===== config.mk =====
export PLATFORM = asap7
export DESIGN_NAME = character_renderer
export DESIGN_NICKNAME = d
export VERILOG_FILES = /design/src/rtl/character_renderer.sv
export SDC_FILE = /design/constraint.sdc
export NUM_CORES = 1
export LEC_CHECK = 0
export BUFFER_PORTS_ARGS = -buffer_cell BUFx4_ASAP7_75t_R
export CAP_MARGIN = 20
export CELL_PAD_IN_SITES_DETAIL_PLACEMENT = 1
export CELL_PAD_IN_SITES_GLOBAL_PLACEMENT = 1
export CORE_ASPECT_RATIO = 0.75
export CORE_UTILIZATION = 46
export CORNER = TC
export CTS_BUF_LIST = BUFx16f_ASAP7_75t_R
export DETAILED_ROUTE_END_ITERATION = 16
export GPL_TIMING_DRIVEN = 0
export PLACE_DENSITY_LB_ADDON = 0.1
export SETUP_SLACK_MARGIN = 5.0
export SLEW_MARGIN = 20
export SYNTH_ARGS = -nofsm -noshare
export SYNTH_HDL_FRONTEND = slang
export SYNTH_SLANG_ARGS = --single-unit

===== constraint.sdc =====
# times in ps, capacitances in fF
create_clock -name clk -period 540 [get_ports clk]
set_input_delay 27 -clock clk [delete_from_list [all_inputs] [get_ports clk]]
set_output_delay 27 -clock clk [all_outputs]
set_load 5 [all_outputs]

===== src/rtl/character_renderer.sv =====
// character_renderer: turns a stream of character codes into an AXI-Stream
// pixel stream. For each glyph row of each text line the block fetches every
// character of that line again, looks up the glyph row in an external font ROM,
// and shifts its pixels out MSB (leftmost) first.
// Optional feature macro: CHAR_RENDERER_SPACING_EN adds one background pixel
// after every glyph, so each character cell is FONT_WIDTH+1 pixels wide.
// FONT_HEIGHT must be at least 2 so the glyph-row field has at least one bit.
//
// Handshake: a pixel moves when o_axis_tvalid and i_axis_tready are both high
// on a rising edge; once tvalid is raised it, tdata, tuser and tlast hold until
// that transfer. On the character side, o_char_req_en stays high until the
// cycle in which i_char_rdy is sampled high, and i_char is taken in that cycle.
module character_renderer #(
  parameter int          FONT_WIDTH        = 5,
  parameter int          FONT_HEIGHT       = 8,
  parameter int          CHAR_IMAGE_WIDTH  = 80,
  parameter int          CHAR_IMAGE_HEIGHT = 34,
  parameter logic [23:0] FG_COLOR          = 24'hFFFFFF,
  parameter logic [23:0] BG_COLOR          = 24'h000000
) (
  input  logic                              clk,
  input  logic                              rst_n,
  input  logic                              i_frame_start_stb,
  output logic                              o_read_frame_stb,
  output logic                              o_char_req_en,
  input  logic                              i_char_rdy,
  input  logic [7:0]                        i_char,
  output logic [7+$clog2(FONT_HEIGHT):0]    o_font_addr,
  input  logic [FONT_WIDTH-1:0]             i_font_data,
  output logic [23:0]                       o_axis_tdata,
  output logic                              o_axis_tvalid,
  input  logic                              i_axis_tready,
  output logic                              o_axis_tuser,
  output logic                              o_axis_tlast,
  output logic                              o_busy,
  output logic                              o_frame_done
);

  localparam int ROW_W  = $clog2(FONT_HEIGHT);
  localparam int ADDR_W = 8 + ROW_W;
`ifdef CHAR_RENDERER_SPACING_EN
  // The spacing pixel is the extra column after the glyph.
  localparam int LAST_PIX = FONT_WIDTH;
`else
  localparam int LAST_PIX = FONT_WIDTH - 1;
`endif
  localparam int PIX_W  = (LAST_PIX > 0) ? $clog2(LAST_PIX + 1) : 1;
  localparam int CCOL_W = (CHAR_IMAGE_WIDTH > 1) ? $clog2(CHAR_IMAGE_WIDTH) : 1;
  localparam int CROW_W = (CHAR_IMAGE_HEIGHT > 1) ? $clog2(CHAR_IMAGE_HEIGHT) : 1;

  localparam logic [PIX_W-1:0]  PIX_LAST  = PIX_W'(LAST_PIX);
  localparam logic [CCOL_W-1:0] CCOL_LAST = CCOL_W'(CHAR_IMAGE_WIDTH - 1);
  localparam logic [ROW_W-1:0]  GROW_LAST = ROW_W'(FONT_HEIGHT - 1);
  localparam logic [CROW_W-1:0] CROW_LAST = CROW_W'(CHAR_IMAGE_HEIGHT - 1);

  typedef enum logic [2:0] {
    S_IDLE        = 3'd0,
    S_START       = 3'd1,
    S_REQ_CHAR    = 3'd2,
    S_FONT_LOOKUP = 3'd3,
    S_FONT_LATCH  = 3'd4,
    S_SHIFT_OUT   = 3'd5
  } state_t;

  state_t                state_q,     state_d;
  logic [PIX_W-1:0]      pix_col_q,   pix_col_d;
  logic [CCOL_W-1:0]     char_col_q,  char_col_d;
  logic [ROW_W-1:0]      glyph_row_q, glyph_row_d;
  logic [CROW_W-1:0]     char_row_q,  char_row_d;
  logic [7:0]            char_q,      char_d;
  logic [FONT_WIDTH-1:0] shift_q,     shift_d;
  logic [ADDR_W-1:0]     font_addr_q, font_addr_d;
  logic                  read_stb_q,  read_stb_d;
  logic                  req_en_q,    req_en_d;
  logic                  tvalid_q,    tvalid_d;
  logic                  done_q,      done_d;

  // Next-state and counter logic for the whole render sequence.
  always_comb begin
    state_d     = state_q;
    pix_col_d   = pix_col_q;
    char_col_d  = char_col_q;
    glyph_row_d = glyph_row_q;
    char_row_d  = char_row_q;
    char_d      = char_q;
    shift_d     = shift_q;
    font_addr_d = font_addr_q;
    read_stb_d  = 1'b0;
    req_en_d    = req_en_q;
    tvalid_d    = tvalid_q;
    done_d      = 1'b0;

    case (state_q)
      S_IDLE: begin
        if (i_frame_start_stb) begin
          read_stb_d  = 1'b1;
          pix_col_d   = '0;
          char_col_d  = '0;
          glyph_row_d = '0;
          char_row_d  = '0;
          state_d     = S_START;
        end
      end

      S_START: begin
        req_en_d = 1'b1;
        state_d  = S_REQ_CHAR;
      end

      S_REQ_CHAR: begin
        if (i_char_rdy) begin
          char_d      = i_char;
          req_en_d    = 1'b0;
          // Address goes out while in FONT_LOOKUP so the ROM row is ready in FONT_LATCH.
          font_addr_d = {i_char, glyph_row_q};
          state_d     = S_FONT_LOOKUP;
        end
      end

      S_FONT_LOOKUP: begin
        state_d = S_FONT_LATCH;
      end

      S_FONT_LATCH: begin
        // A NUL character always renders as background.
        shift_d   = (char_q == 8'h00) ? '0 : i_font_data;
        pix_col_d = '0;
        tvalid_d  = 1'b1;
        state_d   = S_SHIFT_OUT;
      end

      S_SHIFT_OUT: begin
        if (i_axis_tready) begin
          shift_d = shift_q << 1;
          if (pix_col_q != PIX_LAST) begin
            pix_col_d = pix_col_q + 1'b1;
          end else begin
            tvalid_d = 1'b0;
            if (char_col_q != CCOL_LAST) begin
              char_col_d = char_col_q + 1'b1;
              req_en_d   = 1'b1;
              state_d    = S_REQ_CHAR;
            end else if (glyph_row_q != GROW_LAST) begin
              char_col_d  = '0;
              glyph_row_d = glyph_row_q + 1'b1;
              req_en_d    = 1'b1;
              state_d     = S_REQ_CHAR;
            end else if (char_row_q != CROW_LAST) begin
              char_col_d  = '0;
              glyph_row_d = '0;
              char_row_d  = char_row_q + 1'b1;
              req_en_d    = 1'b1;
              state_d     = S_REQ_CHAR;
            end else begin
              done_d  = 1'b1;
              state_d = S_IDLE;
            end
          end
        end
      end

      default: begin
        state_d  = S_IDLE;
        req_en_d = 1'b0;
        tvalid_d = 1'b0;
      end
    endcase
  end

  // State, counters, datapath and registered outputs, with synchronous reset.
  always_ff @(posedge clk) begin
    if (!rst_n) begin
      state_q     <= S_IDLE;
      pix_col_q   <= '0;
      char_col_q  <= '0;
      glyph_row_q <= '0;
      char_row_q  <= '0;
      char_q      <= '0;
      shift_q     <= '0;
      font_addr_q <= '0;
      read_stb_q  <= 1'b0;
      req_en_q    <= 1'b0;
      tvalid_q    <= 1'b0;
      done_q      <= 1'b0;
    end else begin
      state_q     <= state_d;
      pix_col_q   <= pix_col_d;
      char_col_q  <= char_col_d;
      glyph_row_q <= glyph_row_d;
      char_row_q  <= char_row_d;
      char_q      <= char_d;
      shift_q     <= shift_d;
      font_addr_q <= font_addr_d;
      read_stb_q  <= read_stb_d;
      req_en_q    <= req_en_d;
      tvalid_q    <= tvalid_d;
      done_q      <= done_d;
    end
  end

  // Pixel outputs come straight from flops, so they hold while stalled.
  always_comb begin
    o_axis_tvalid = tvalid_q;
    o_axis_tdata  = '0;
    if (tvalid_q) o_axis_tdata = shift_q[FONT_WIDTH-1] ? FG_COLOR : BG_COLOR;
    o_axis_tuser  = tvalid_q && (pix_col_q == '0) && (char_col_q == '0) &&
                    (glyph_row_q == '0) && (char_row_q == '0);
    o_axis_tlast  = tvalid_q && (pix_col_q == PIX_LAST) && (char_col_q == CCOL_LAST);
    o_read_frame_stb = read_stb_q;
    o_char_req_en    = req_en_q;
    o_font_addr      = font_addr_q;
    o_busy           = (state_q != S_IDLE);
    o_frame_done     = done_q;
  end

endmodule

==> results of run 1 <==
[final timing paths]
| kind | from | endpoint | slack, ps | cells after the start |
|---|---|---|---|---|
| max | char_col_q[0] | o_axis_tlast | 203 | 5 |
| max reg2reg | char_col_q[0] | glyph_row_q[1] | 232 | 5 |
| min reg2reg | o_char_req_en | o_char_req_en | 74 | 2 |
| min | i_frame_start_stb | o_read_frame_stb | 18 | 2 |
[metal layers]
| metal | global-route usage, % | wire length, µm | vias up |
|---|---|---|---|
| M2 | 23.8 | 395 | 1699 |
| M7 | 0 | 0 | - |
| M6 | 0 | 0 | 0 |
| M3 | 16.6 | 409 | 216 |
| M5 | 1.97 | 22 | 2 |
| M1 | - | - | 1250 |
| M4 | 2.67 | 84 | 38 |
[state kept, by name, indices dropped and copies added (netlist names), 3 cells and up]
| name | count |
|---|---|
| char_row_q | 6 |
| shift_q | 5 |
| char_col_q | 7 |
| glyph_row_q | 3 |
| state_q | 3 |
| o_font_addr | 3 |
| char_q | 8 |
| pix_col_q | 3 |
[cells by family (layout without fill, tap and decap cells)]
family / count (synthesis) / count (layout) / share of synthesized area (%)
AND/OR/NAND/NOR: 113 / 113 / 29.1
AO/OA/AOI/OAI: 77 / 77 / 24.5
buffers and inverters: 87 / 153 / 13.6
flip-flops: 42 / 42 / 32.9
[power groups by stage]
stage / clock network, mW / registers [mW] / logic, mW
final: 0.103 / 0.101 / 0.0570
after global routing: 0.106 / 0.101 / 0.0593
after CTS: 0.103 / 0.101 / 0.0571
after detailed placement: 0 / 0.103 / 0.0569
after global placement: 0 / 0.103 / 0.0565
after floorplan: 0 / 0.103 / 0.0428
[worst register-to-register path: stages, from the launching register on]
cell,delay (ps)
DFFHQNx1_ASAP7_75t_R,68
OR4x2_ASAP7_75t_R,62
OR3x2_ASAP7_75t_R,52
OA21x2_ASAP7_75t_R,40
OR4x1_ASAP7_75t_R,39
AO33x2_ASAP7_75t_R,42
[Yosys cell counts]
master                 n  share of area, %
OR4x1_ASAP7_75t_R      5               1.4
AND3x1_ASAP7_75t_R    19               4.5
OR5x1_ASAP7_75t_R      1              0.31
INVx2_ASAP7_75t_R      1              0.16
AND5x1_ASAP7_75t_R     6               1.9
AO22x1_ASAP7_75t_R     2              0.70
AO33x2_ASAP7_75t_R     1              0.39
AND4x2_ASAP7_75t_R     1              0.31
DFFHQNx1_ASAP7_75t_R  42                33
OA31x2_ASAP7_75t_R     2               1.2
NAND3x1_ASAP7_75t_R    2              0.86
AO221x1_ASAP7_75t_R    5               2.0
AND2x2_ASAP7_75t_R    12               2.8
INVx1_ASAP7_75t_R     45               5.3
AOI21x1_ASAP7_75t_R    6               1.9
OR3x1_ASAP7_75t_R     15               3.5
NOR3x1_ASAP7_75t_R     2              0.86
AO211x2_ASAP7_75t_R    1              0.63
OA21x2_ASAP7_75t_R    16               4.4
OR2x2_ASAP7_75t_R      3              0.70
OR3x2_ASAP7_75t_R      1              0.27
OR4x2_ASAP7_75t_R      3              0.94
NAND2x1_ASAP7_75t_R   17               4.0
AOI221x1_ASAP7_75t_R   1              0.55
AND4x1_ASAP7_75t_R    17               4.7
AO21x1_ASAP7_75t_R     8               1.9
BUFx3_ASAP7_75t_R      4              0.94
AO32x1_ASAP7_75t_R     9               2.8
NOR2x1_ASAP7_75t_R     9               2.1
BUFx2_ASAP7_75t_R     37               7.2
OA211x2_ASAP7_75t_R   24               7.5
OAI21x1_ASAP7_75t_R    2              0.63
[cell type report]
type,instances,area (µm²)
fillers,594,31.8
repair buffers,58,5.92
flip-flops and latches,42,12.2
well taps,56,1.63
multi-input cells,190,20.0
clock inverters,3,0.160
inverters,46,2.03
clock buffers,5,1.60
plain buffers,41,3.05
[metrics by stage]
stage          util [%]  cell area [µm²]  worst slack, ps  hold WS [ps]
4_1_cts            59.4             46.6              204          16.7
3_5_place_dp       57.2             44.8              237          59.6
6_report           59.4             46.6              203          18.5
3_3_place_gp       57.2             44.8              238          59.8
5_1_grt            59.4             46.6              195          16.7
2_1_floorplan         -             37.3              254          28.9
==> reports/results.tsv, run 1 <==
metric	value	unit
status	finished, final reports clean	
DIE AREA	121	µm²
synthesis warning total	1	
family of cells with the greatest summed delay on the critical path	simple AND/OR/NAND/NOR gates	
diode count	0	
number of distinct library cell variants in the gate-level netlist after synthesis	32	
clock tree root driver cell	BUFx16f_ASAP7_75t_R	
average instance area after synthesis	0.117	µm²
leakage power of the design	50.6	nW
Layout Nets	402	
period utilization	62.4	%
via count	3205	
number of gates resized after CTS	0	
Max Slew Vio Count	0	
Layout Skew	3.73	ps
kind of end point of the critical path	output pin	
post-DR wirelength/cell	2.07	µm
proportion of layout cells with a drive suffix above 1	44.2	%
fmax	2.97	GHz
GP Congestion	0.564	
Crit path buffers/inverters	2	
most used cells in the layout excluding fill and tap cells	58 x BUFx4_ASAP7_75t_R, 47 x INVx1_ASAP7_75t_R, 42 x DFFHQNx1_ASAP7_75t_R	
vias in the first global route	2995	
maximum level of the CTS H-tree	2	
combined area of all synthesized cells	37.3	µm²
worst-path fanout max	7	
worst slew margin relative to its limit	58.6	%
Placement Rows	28	
cells traversed along the worst timing path	OR4x2 > OR3x2 > OR4x2 > INVx1 > BUFx4	
type of the setup path with the least slack	flip-flop to output pin	
starting DRC count in detailed routing	108	
Final Critical Period	337	ps
ratio of total power to cell area	5590	mW/mm²
maximum number of pins on one net before global-route repair	25	
largest stage delay on the critical path	68	ps
maximum capacitance violations	0	
Switching Fraction	26.9	%
antenna-violating nets left	0	
worst-case clock buffer depth	2	
area of the core region	78.4	µm²
hold buffer count at CTS	0	
HPWL after detailed placement	711	µm
commonest non-fill, non-tap cell in the layout	BUFx4_ASAP7_75t_R	
TritonCTS clock tree	done	
net count after synthesis	337	
total power	0.260	mW
number of storage elements in the synthesis netlist	42	
Hold Fails Final Rpt	0	
portion of total power attributed to the clock network	39.4	%
Clock Pin Slew Worst Setup and Hold Paths	11	ps
slew at the pin with the worst max-slew slack	132	ps
setup repair after global routing missed its margin	no	
most common cell type on the critical path	OR4x2_ASAP7_75t_R	
Remaining Overflow, GRT	0	
Post-Syn Instances	319	
net load switching power	0.0700	mW
DRT Wirelength	912	µm
number of top-level pins	60	
clock insertion delay at the later pin of the skew report	41	ps
post-route DRC violation count	0	
layout overhead on the synthesized area	25.0	%
path class of the lowest-slack min-delay path	input pin to flip-flop	
global router's overall resource usage	9.23	%
design internal power	0.190	mW
Seq/Total Area, Yosys	32.9	%
detailed-route vias per instance	7.27	
buffers inserted during post-CTS setup optimization	0	
Setup violations, final	0	
clock net sink count	42	
number of buffers added by the clock tree synthesis step	5	
worst vdd ir	2.55	mV
detailed-router iteration count before antenna repair	4	
kind of start point of the critical path	flip-flop	
IO Port Bufs	58	
instance count after placement with tap cells included	433	
wire length of the first global-routing pass	1.46	mm
Crit-path slowest cell	DFFHQNx1_ASAP7_75t_R	
Gate power share	21.9	%
final non-filler cell total	441	
sequential power share	38.7	%
Die Span Y	9.80	µm
worst path arrival time	310	ps
data required time of the worst path	513	ps
Die W	12.4	µm
starting utilization of the core area	47.6	%
Setup TNS	0	ps
Note: power is estimated with default switching activity, not from simulation.
==> run 2, diff against run 1 <==
--- a/config.mk
+++ b/config.mk
@@ -5,12 +5,13 @@
 export SDC_FILE = /design/constraint.sdc
 export NUM_CORES = 1
 export LEC_CHECK = 0
+export ABC_AREA = 1
 export BUFFER_PORTS_ARGS = -buffer_cell BUFx4_ASAP7_75t_R
 export CAP_MARGIN = 20
 export CELL_PAD_IN_SITES_DETAIL_PLACEMENT = 1
 export CELL_PAD_IN_SITES_GLOBAL_PLACEMENT = 1
 export CORE_ASPECT_RATIO = 0.75
-export CORE_UTILIZATION = 46
+export CORE_UTILIZATION = 39
 export CORNER = TC
 export CTS_BUF_LIST = BUFx16f_ASAP7_75t_R
 export DETAILED_ROUTE_END_ITERATION = 16
==> constraint.sdc (replaced) <==
# times in ps, capacitances in fF
create_clock -name clk -period 275 [get_ports clk]
set_input_delay 13.75 -clock clk [delete_from_list [all_inputs] [get_ports clk]]
set_output_delay 13.75 -clock clk [all_outputs]
set_load 5 [all_outputs]
==> reports/results.tsv, run 2 <==
metric	value	unit	change
status	finished, final reports clean		unchanged
number of flip-flops in the largest register	8		unchanged
final non-filler cell total	513		was 441
Die W	13.8	µm	was 12.4 µm
IO Port Bufs	59		was 58
Synth Flop Type	DFFHQNx1_ASAP7_75t_R		unchanged
register name with the most flops	char_q		unchanged
Hold Fails Final Rpt	0		unchanged
M3 WL	464	µm	was 409 µm
worst vdd ir	4.91	mV	was 2.55 mV
source of the worst register-to-register timing path	state_q[1]		was char_col_q[0]
area of the core region	101	µm²	was 78.4 µm²
Gate power share	49.1	%	was 21.9%
average instance area after synthesis	0.116	µm²	was 0.117 µm²
M2 WL	420	µm	was 395 µm
Seq/Total Area, Yosys	30.2	%	was 32.9%
largest registers	char_q (8), char_col_q (7), char_row_q (6)		unchanged
R2R Setup Slk	3	ps	was 232 ps
design internal power	0.586	mW	was 0.190 mW
Clock Pin Slew Worst Setup and Hold Paths	12	ps	was 11 ps
Die Span Y	10.8	µm	was 9.80 µm
detailed-router iteration count before antenna repair	2		was 4
path class of the lowest-slack min-delay path	input pin to flip-flop		unchanged
slew at the pin with the worst max-slew slack	138	ps	was 132 ps
multi-input gate area in the final layout	24.0	µm²	was 20.0 µm²
Post-Syn Instances	349		was 319
wire length of the first global-routing pass	1.50	mm	was 1.46 mm
TritonCTS clock tree	done		unchanged
maximum level of the CTS H-tree	2		unchanged
Layout Skew	4.09	ps	was 3.73 ps
commonest non-fill, non-tap cell in the layout	BUFx4_ASAP7_75t_R		unchanged
worst slew margin relative to its limit	56.7	%	was 58.6%
instance count after placement with tap cells included	472		was 433
layout overhead on the synthesized area	34.6	%	was 25.0%
area fraction of the dominant cell type after synthesis	30.2	%	was 32.9%
net count after synthesis	367		was 337
area used by sequential logic in the layout	12.3	µm²	was 12.2 µm²
first element of the critical path	state_q[1]		was char_col_q[0]
Max Slew Vio Count	0		unchanged
setup repair after global routing missed its margin	yes		was no
cell with the most instances after synthesis	INVx1_ASAP7_75t_R		unchanged
sequential power share	25.9	%	was 38.7%
routed wl M4	52	µm	was 84 µm
DRT Wirelength	972	µm	was 912 µm
period utilization	98.7	%	
data required time of the worst path	300	ps	was 513 ps
total power	0.959	mW	was 0.260 mW
portion of total power attributed to the clock network	25.0	%	was 39.4%
Setup violations, final	0		unchanged
most used cells in the layout excluding fill and tap cells	59 x BUFx4_ASAP7_75t_R, 46 x INVx1_ASAP7_75t_R, 44 x NAND2x1_ASAP7_75t_R		was 58 x BUFx4_ASAP7_75t_R, 47 x INVx1_ASAP7_75t_R, 42 x DFFHQNx1_ASAP7_75t_R
hold path startpoint	rst_n		was i_frame_start_stb
via count	3193		was 3205
Remaining Overflow, GRT	0		unchanged
Placement Rows	32		was 28
worst-path fanout max	6		was 7
final-layout worst hold slack	7.49	ps	was 18.5 ps
number of top-level pins	60		unchanged
clock insertion delay at the later pin of the skew report	42	ps	was 41 ps
number of distinct library cell variants in the gate-level netlist after synthesis	27		was 32
Fill cells	747		was 594
terminus of the critical flop-to-flop path	char_row_q[0]		was glyph_row_q[1]
post-DR wirelength/cell	1.89	µm	was 2.07 µm
Final Critical Period	272	ps	
GP Congestion	0.528		was 0.564
Switching Fraction	38.9	%	was 26.9%
vias in the first global route	3012		was 2995
proportion of layout cells with a drive suffix above 1	44.8	%	was 44.2%
starting DRC count in detailed routing	32		was 108
leakage power of the design	59.9	nW	was 50.6 nW
Layout Nets	466		was 402
maximum capacitance violations	0		unchanged
synthesis warning total	1		unchanged
final core occ	54.0	%	was 59.4%
diode count	0		unchanged
ratio of total power to cell area	17600	mW/mm²	was 5590 mW/mm²
kind of end point of the critical path	flip-flop		was output pin
global router's overall resource usage	7.79	%	was 9.23%
Placement Setup Slack	-26.5	ps	was 237 ps
worst setup path endpoint	char_row_q[0]		was o_axis_tlast
highest metal layer used by the detailed router	M5		
proportion of synthesized flip-flops having asynchronous set or reset	0	%	unchanged
final worst setup slack	3.44	ps	was 203 ps
maximum number of pins on one net before global-route repair	25		unchanged
Register-to-Register Path Depth	9		was 5
number of buffers added by the clock tree synthesis step	5		unchanged
worst-case clock buffer depth	2		unchanged
type of the setup path with the least slack	flip-flop to flip-flop		was flip-flop to output pin
biggest area consumer among synthesized cells	DFFHQNx1_ASAP7_75t_R		unchanged
post-route DRC violation count	0		unchanged
antenna-violating nets left	0		unchanged
dominant cells by area after synthesis	DFFHQNx1_ASAP7_75t_R 30%, NAND2x1_ASAP7_75t_R 10%, AOI21x1_ASAP7_75t_R 8.6%		was DFFHQNx1_ASAP7_75t_R 33%, OA211x2_ASAP7_75t_R 7.5%, BUFx2_ASAP7_75t_R 7.2%
worst path arrival time	297	ps	was 310 ps
clock tree root driver cell	BUFx16f_ASAP7_75t_R		unchanged
combined area of all synthesized cells	40.6	µm²	was 37.3 µm²
HPWL after detailed placement	694	µm	was 711 µm
Commonest cells post-synth	50 x INVx1_ASAP7_75t_R, 47 x NAND2x1_ASAP7_75t_R, 42 x DFFHQNx1_ASAP7_75t_R, 33 x NOR2x1_ASAP7_75t_R, 31 x BUFx2_ASAP7_75t_R		was 45 x INVx1_ASAP7_75t_R, 42 x DFFHQNx1_ASAP7_75t_R, 37 x BUFx2_ASAP7_75t_R, 24 x OA211x2_ASAP7_75t_R, 19 x AND3x1_ASAP7_75t_R
kind of start point of the critical path	flip-flop		unchanged
starting utilization of the core area	40.1	%	was 47.6%
net load switching power	0.373	mW	was 0.0700 mW
clock net sink count	42		unchanged
detailed-route vias per instance	6.22		was 7.27
DIE AREA	149	µm²	was 121 µm²
fmax	3.68	GHz	
number of storage elements in the synthesis netlist	42		unchanged
-- run 2: cell count changes after synthesis, sizes merged, moves of 13 or more --
cell / delta
NAND2: +35
OAI21: +14
AND4: -13
OA211: -13
AOI21: +24
OR3: -15
NOR2: +31
-- run 2: logic make-up (layout without fill, tap and decap cells) --
kind of cell	after synthesis	count (layout)	synth area share [%]
flops	42	42	30.2
compound gates	79	79	21.6
xor+xnor	4	4	1.58
buf+inv	85	185	11.8
simple gates	139	139	34.9
-- run 2: through the flow --
step,cell area [µm²],TNS (ps)
2_1_floorplan,40.6,0
3_3_place_gp,48.5,-318
3_5_place_dp,48.5,-336
4_1_cts,53.4,0
5_1_grt,54.6,-35.3
6_report,54.6,0
-- run 2: area by class of cell --
| cell class | instances | area share (%) |
|---|---|---|
| inverter | 53 | 4.46 |
| buffer | 32 | 4.40 |
| multi-input combinational | 222 | 44.0 |
| clock buffer | 6 | 3.52 |
| tap | 64 | 3.42 |
| timing repair buffer | 92 | 17.2 |
| clock inverter | 2 | 0.400 |
| sequential | 42 | 22.6 |
-- run 2: how the worst min path moves through the flow --
stage,to,cells after the start
4_1_cts,o_frame_done,2
2_1_floorplan,o_read_frame_stb,1
3_3_place_gp,o_read_frame_stb,2
6_report,o_frame_done,2
3_5_place_dp,o_read_frame_stb,2
5_1_grt,o_frame_done,2
-- run 2: power by group through the flow --
stage	sequential [mW]	combinational, mW	clock [mW]
finish	0.249	0.471	0.239
global route	0.251	0.490	0.248
CTS	0.249	0.447	0.243
detailed placement	0.256	0.374	0
global placement	0.255	0.373	0
floorplan	0.253	0.302	0
-- run 2: timing repair --
action                                 4_1_cts  5_1_grt
setup buffers                               20       12
setup endpoints to repair                   22       21
gates resized for setup                     12        4
hold buffers                                 1        0
pin swaps                                   10       20
endpoints found under the hold margin        1        0
-- run 2: layer usage --
layer,vias up,GRT usage (%)
M2,1722,18.7
M6,0,0
M1,1296,-
M7,-,0
M4,50,2.31
M5,0,2.15
M3,125,14.8
-- run 2: critical path, cell delays in order (launching register included) --
cell and delay (ps):
DFFHQNx2_ASAP7_75t_R 73, NAND2x2_ASAP7_75t_R 26, NOR2x2_ASAP7_75t_R 17, BUFx6f_ASAP7_75t_R 20, NAND2x2_ASAP7_75t_R 19, NAND2x2_ASAP7_75t_R 19, BUFx6f_ASAP7_75t_R 23, NOR3x2_ASAP7_75t_R 24
NAND2x1_ASAP7_75t_R 16, AOI21x1_ASAP7_75t_R 13
==> run 3, diff against run 2 <==
--- a/config.mk
+++ b/config.mk
@@ -16,7 +16,7 @@
 export CTS_BUF_LIST = BUFx16f_ASAP7_75t_R
 export DETAILED_ROUTE_END_ITERATION = 16
 export GPL_TIMING_DRIVEN = 0
-export PLACE_DENSITY_LB_ADDON = 0.1
+export PLACE_DENSITY_LB_ADDON = 0.12
 export SETUP_SLACK_MARGIN = 5.0
 export SLEW_MARGIN = 20
 export SYNTH_ARGS = -nofsm -noshare
==> reports/results.tsv, run 3 (synthesis results as in run 2) <==
metric	value	unit	change
status	finished, final reports clean		unchanged
design internal power	0.578	mW	was 0.586 mW
worst slew margin relative to its limit	57.7	%	was 56.7%
worst path arrival time	298	ps	was 297 ps
number of buffers added by the clock tree synthesis step	5		unchanged
detailed-route vias per instance	6.23		was 6.22
register name with the most flops	char_q		unchanged
via count	3247		was 3193
TritonCTS clock tree	done		unchanged
M4 usage in global routing	2.33	%	was 2.31%
area of the core region	101	µm²	unchanged
DRT Wirelength	1.01	mm	was 972 µm
Setup violations, final	0		unchanged
Switching Fraction	39.0	%	was 38.9%
first element of the critical path	state_q[0]		was state_q[1]
total power	0.948	mW	was 0.959 mW
Die Span Y	10.8	µm	unchanged
data required time of the worst path	301	ps	was 300 ps
sequential power share	26.2	%	was 25.9%
diode count	0		unchanged
clock net sink count	42		unchanged
kind of end point of the critical path	flip-flop		unchanged
period utilization	99.1	%	was 98.7%
Hold Fails Final Rpt	0		unchanged
Max Slew Vio Count	0		unchanged
vias in the first global route	3117		was 3012
worst vdd ir	5.17	mV	was 4.91 mV
ratio of total power to cell area	17300	mW/mm²	was 17600 mW/mm²
type of the setup path with the least slack	flip-flop to flip-flop		unchanged
Gate power share	52.1	%	was 49.1%
post-route DRC violation count	0		unchanged
post-route cell area	54.9	µm²	was 54.6 µm²
layout overhead on the synthesized area	35.4	%	was 34.6%
most used cells in the layout excluding fill and tap cells	59 x BUFx4_ASAP7_75t_R, 47 x INVx1_ASAP7_75t_R, 45 x NAND2x1_ASAP7_75t_R		was 59 x BUFx4_ASAP7_75t_R, 46 x INVx1_ASAP7_75t_R, 44 x NAND2x1_ASAP7_75t_R
GRT M3 Usage	15.3	%	was 14.8%
maximum number of pins on one net before global-route repair	25		unchanged
setup repair after global routing missed its margin	yes		unchanged
post-DR wirelength/cell	1.93	µm	was 1.89 µm
worst-path fanout max	6		unchanged
Layout Nets	474		was 466
HPWL after detailed placement	703	µm	was 694 µm
wire length of the first global-routing pass	1.55	mm	was 1.50 mm
starting utilization of the core area	40.1	%	unchanged
number of top-level pins	60		unchanged
largest registers	char_q (8), char_col_q (7), char_row_q (6)		unchanged
hold path startpoint	rst_n		unchanged
clock tree root driver cell	BUFx16f_ASAP7_75t_R		unchanged
DIE AREA	149	µm²	unchanged
number of flip-flops in the largest register	8		unchanged
clock insertion delay at the later pin of the skew report	43	ps	was 42 ps
slew at the pin with the worst max-slew slack	135	ps	was 138 ps
Final Critical Period	272	ps	about the same
GP Congestion	0.524		was 0.528
commonest non-fill, non-tap cell in the layout	BUFx4_ASAP7_75t_R		unchanged
proportion of layout cells with a drive suffix above 1	45.7	%	was 44.8%
M2 track demand over resource	19.2	%	was 18.7%
IO Port Bufs	59		unchanged
Die W	13.8	µm	unchanged
final-layout worst hold slack	7.09	ps	was 7.49 ps
kind of start point of the critical path	flip-flop		unchanged
Remaining Overflow, GRT	0		unchanged
Layout Skew	3.76	ps	was 4.09 ps
maximum capacitance violations	0		unchanged
final core occ	54.2	%	was 54.0%
Placement Rows	32		unchanged
antenna-violating nets left	0		unchanged
worst-case clock buffer depth	2		unchanged
net load switching power	0.370	mW	was 0.373 mW
Fill cells	750		was 747
Clock Pin Slew Worst Setup and Hold Paths	11	ps	was 12 ps
source of the worst register-to-register timing path	state_q[0]		was state_q[1]
leakage power of the design	60.4	nW	was 59.9 nW
global router's overall resource usage	8.02	%	was 7.79%
busiest grt layer	M2		unchanged
path class of the lowest-slack min-delay path	input pin to flip-flop		unchanged
detailed-router iteration count before antenna repair	3		was 2
starting DRC count in detailed routing	22		was 32
portion of total power attributed to the clock network	21.7	%	was 25.0%
maximum level of the CTS H-tree	2		unchanged
fmax	3.67	GHz	was 3.68 GHz
dpl cell area	48.5	µm²	unchanged
==> run 3: critical path, stage by stage (launching register included) <==
cell                  delay (ps)
DFFHQNx2_ASAP7_75t_R          76
INVx3_ASAP7_75t_R             19
NAND2x2_ASAP7_75t_R           13
NOR2x2_ASAP7_75t_R            20
OAI21x1_ASAP7_75t_R           23
NAND2x2_ASAP7_75t_R           27
NOR2x2_ASAP7_75t_R            21
NAND2x2_ASAP7_75t_R           26
NAND2x1_ASAP7_75t_R           15
AOI21x1_ASAP7_75t_R           13
==> run 3: timing repair <==
action	in CTS	in global routing
endpoints found under the setup margin	22	20
pin swaps	11	15
setup buffers	22	18
hold buffers	1	0
gates cloned	0	0
endpoints found under the hold margin	1	0
resized for setup	14	5
==> run 3: final timing paths <==
path	endpoint	slack [ps]	cells after the start
worst min register to register	o_char_req_en	68	2
worst min-delay path	o_frame_done	7	2
worst max register to register	char_col_q[5]	3	9
worst max-delay path	char_col_q[5]	3	9
==> run 3: metrics by stage <==
| step | std cells | setup TNS (ps) | worst slack, ps |
|---|---|---|---|
| 6_report | 521 | 0 | 2.54 |
| 4_1_cts | 503 | 0 | 4.10 |
| 2_1_floorplan | 349 | 0 | 1.15 |
| 5_1_grt | 521 | -76.0 | -8.10 |
| 3_3_place_gp | 472 | -307 | -24.6 |
| 3_5_place_dp | 472 | -321 | -24.8 |
==> run 3: cell type report <==
cell class | count | area, µm² | share of cell area [%]
multi-input cells | 222 | 24.0 | 43.7
flip-flops and latches | 42 | 12.3 | 22.5
repair buffers | 100 | 10.1 | 18.3
inverters | 53 | 2.43 | 4.43
plain buffers | 32 | 2.41 | 4.38
well taps | 64 | 1.87 | 3.40
clock buffers | 5 | 1.60 | 2.92
clock inverters | 3 | 0.190 | 0.345
==> run 3: routing by layer <==
layer / wire (µm) / vias to the layer above
M7: 0 / -
M1: - / 1313
M4: 59 / 42
M2: 433 / 1756
M3: 483 / 136
M5: 29 / 0
M6: 0 / 0
==> run 3: power groups by stage <==
stage          registers, mW  clock network [mW]  logic (mW)
2_1_floorplan          0.253                   0       0.302
3_3_place_gp           0.256                   0       0.373
3_5_place_dp           0.255                   0       0.376
4_1_cts                0.248               0.207       0.452
5_1_grt                0.250               0.214       0.513
6_report               0.249               0.206       0.494
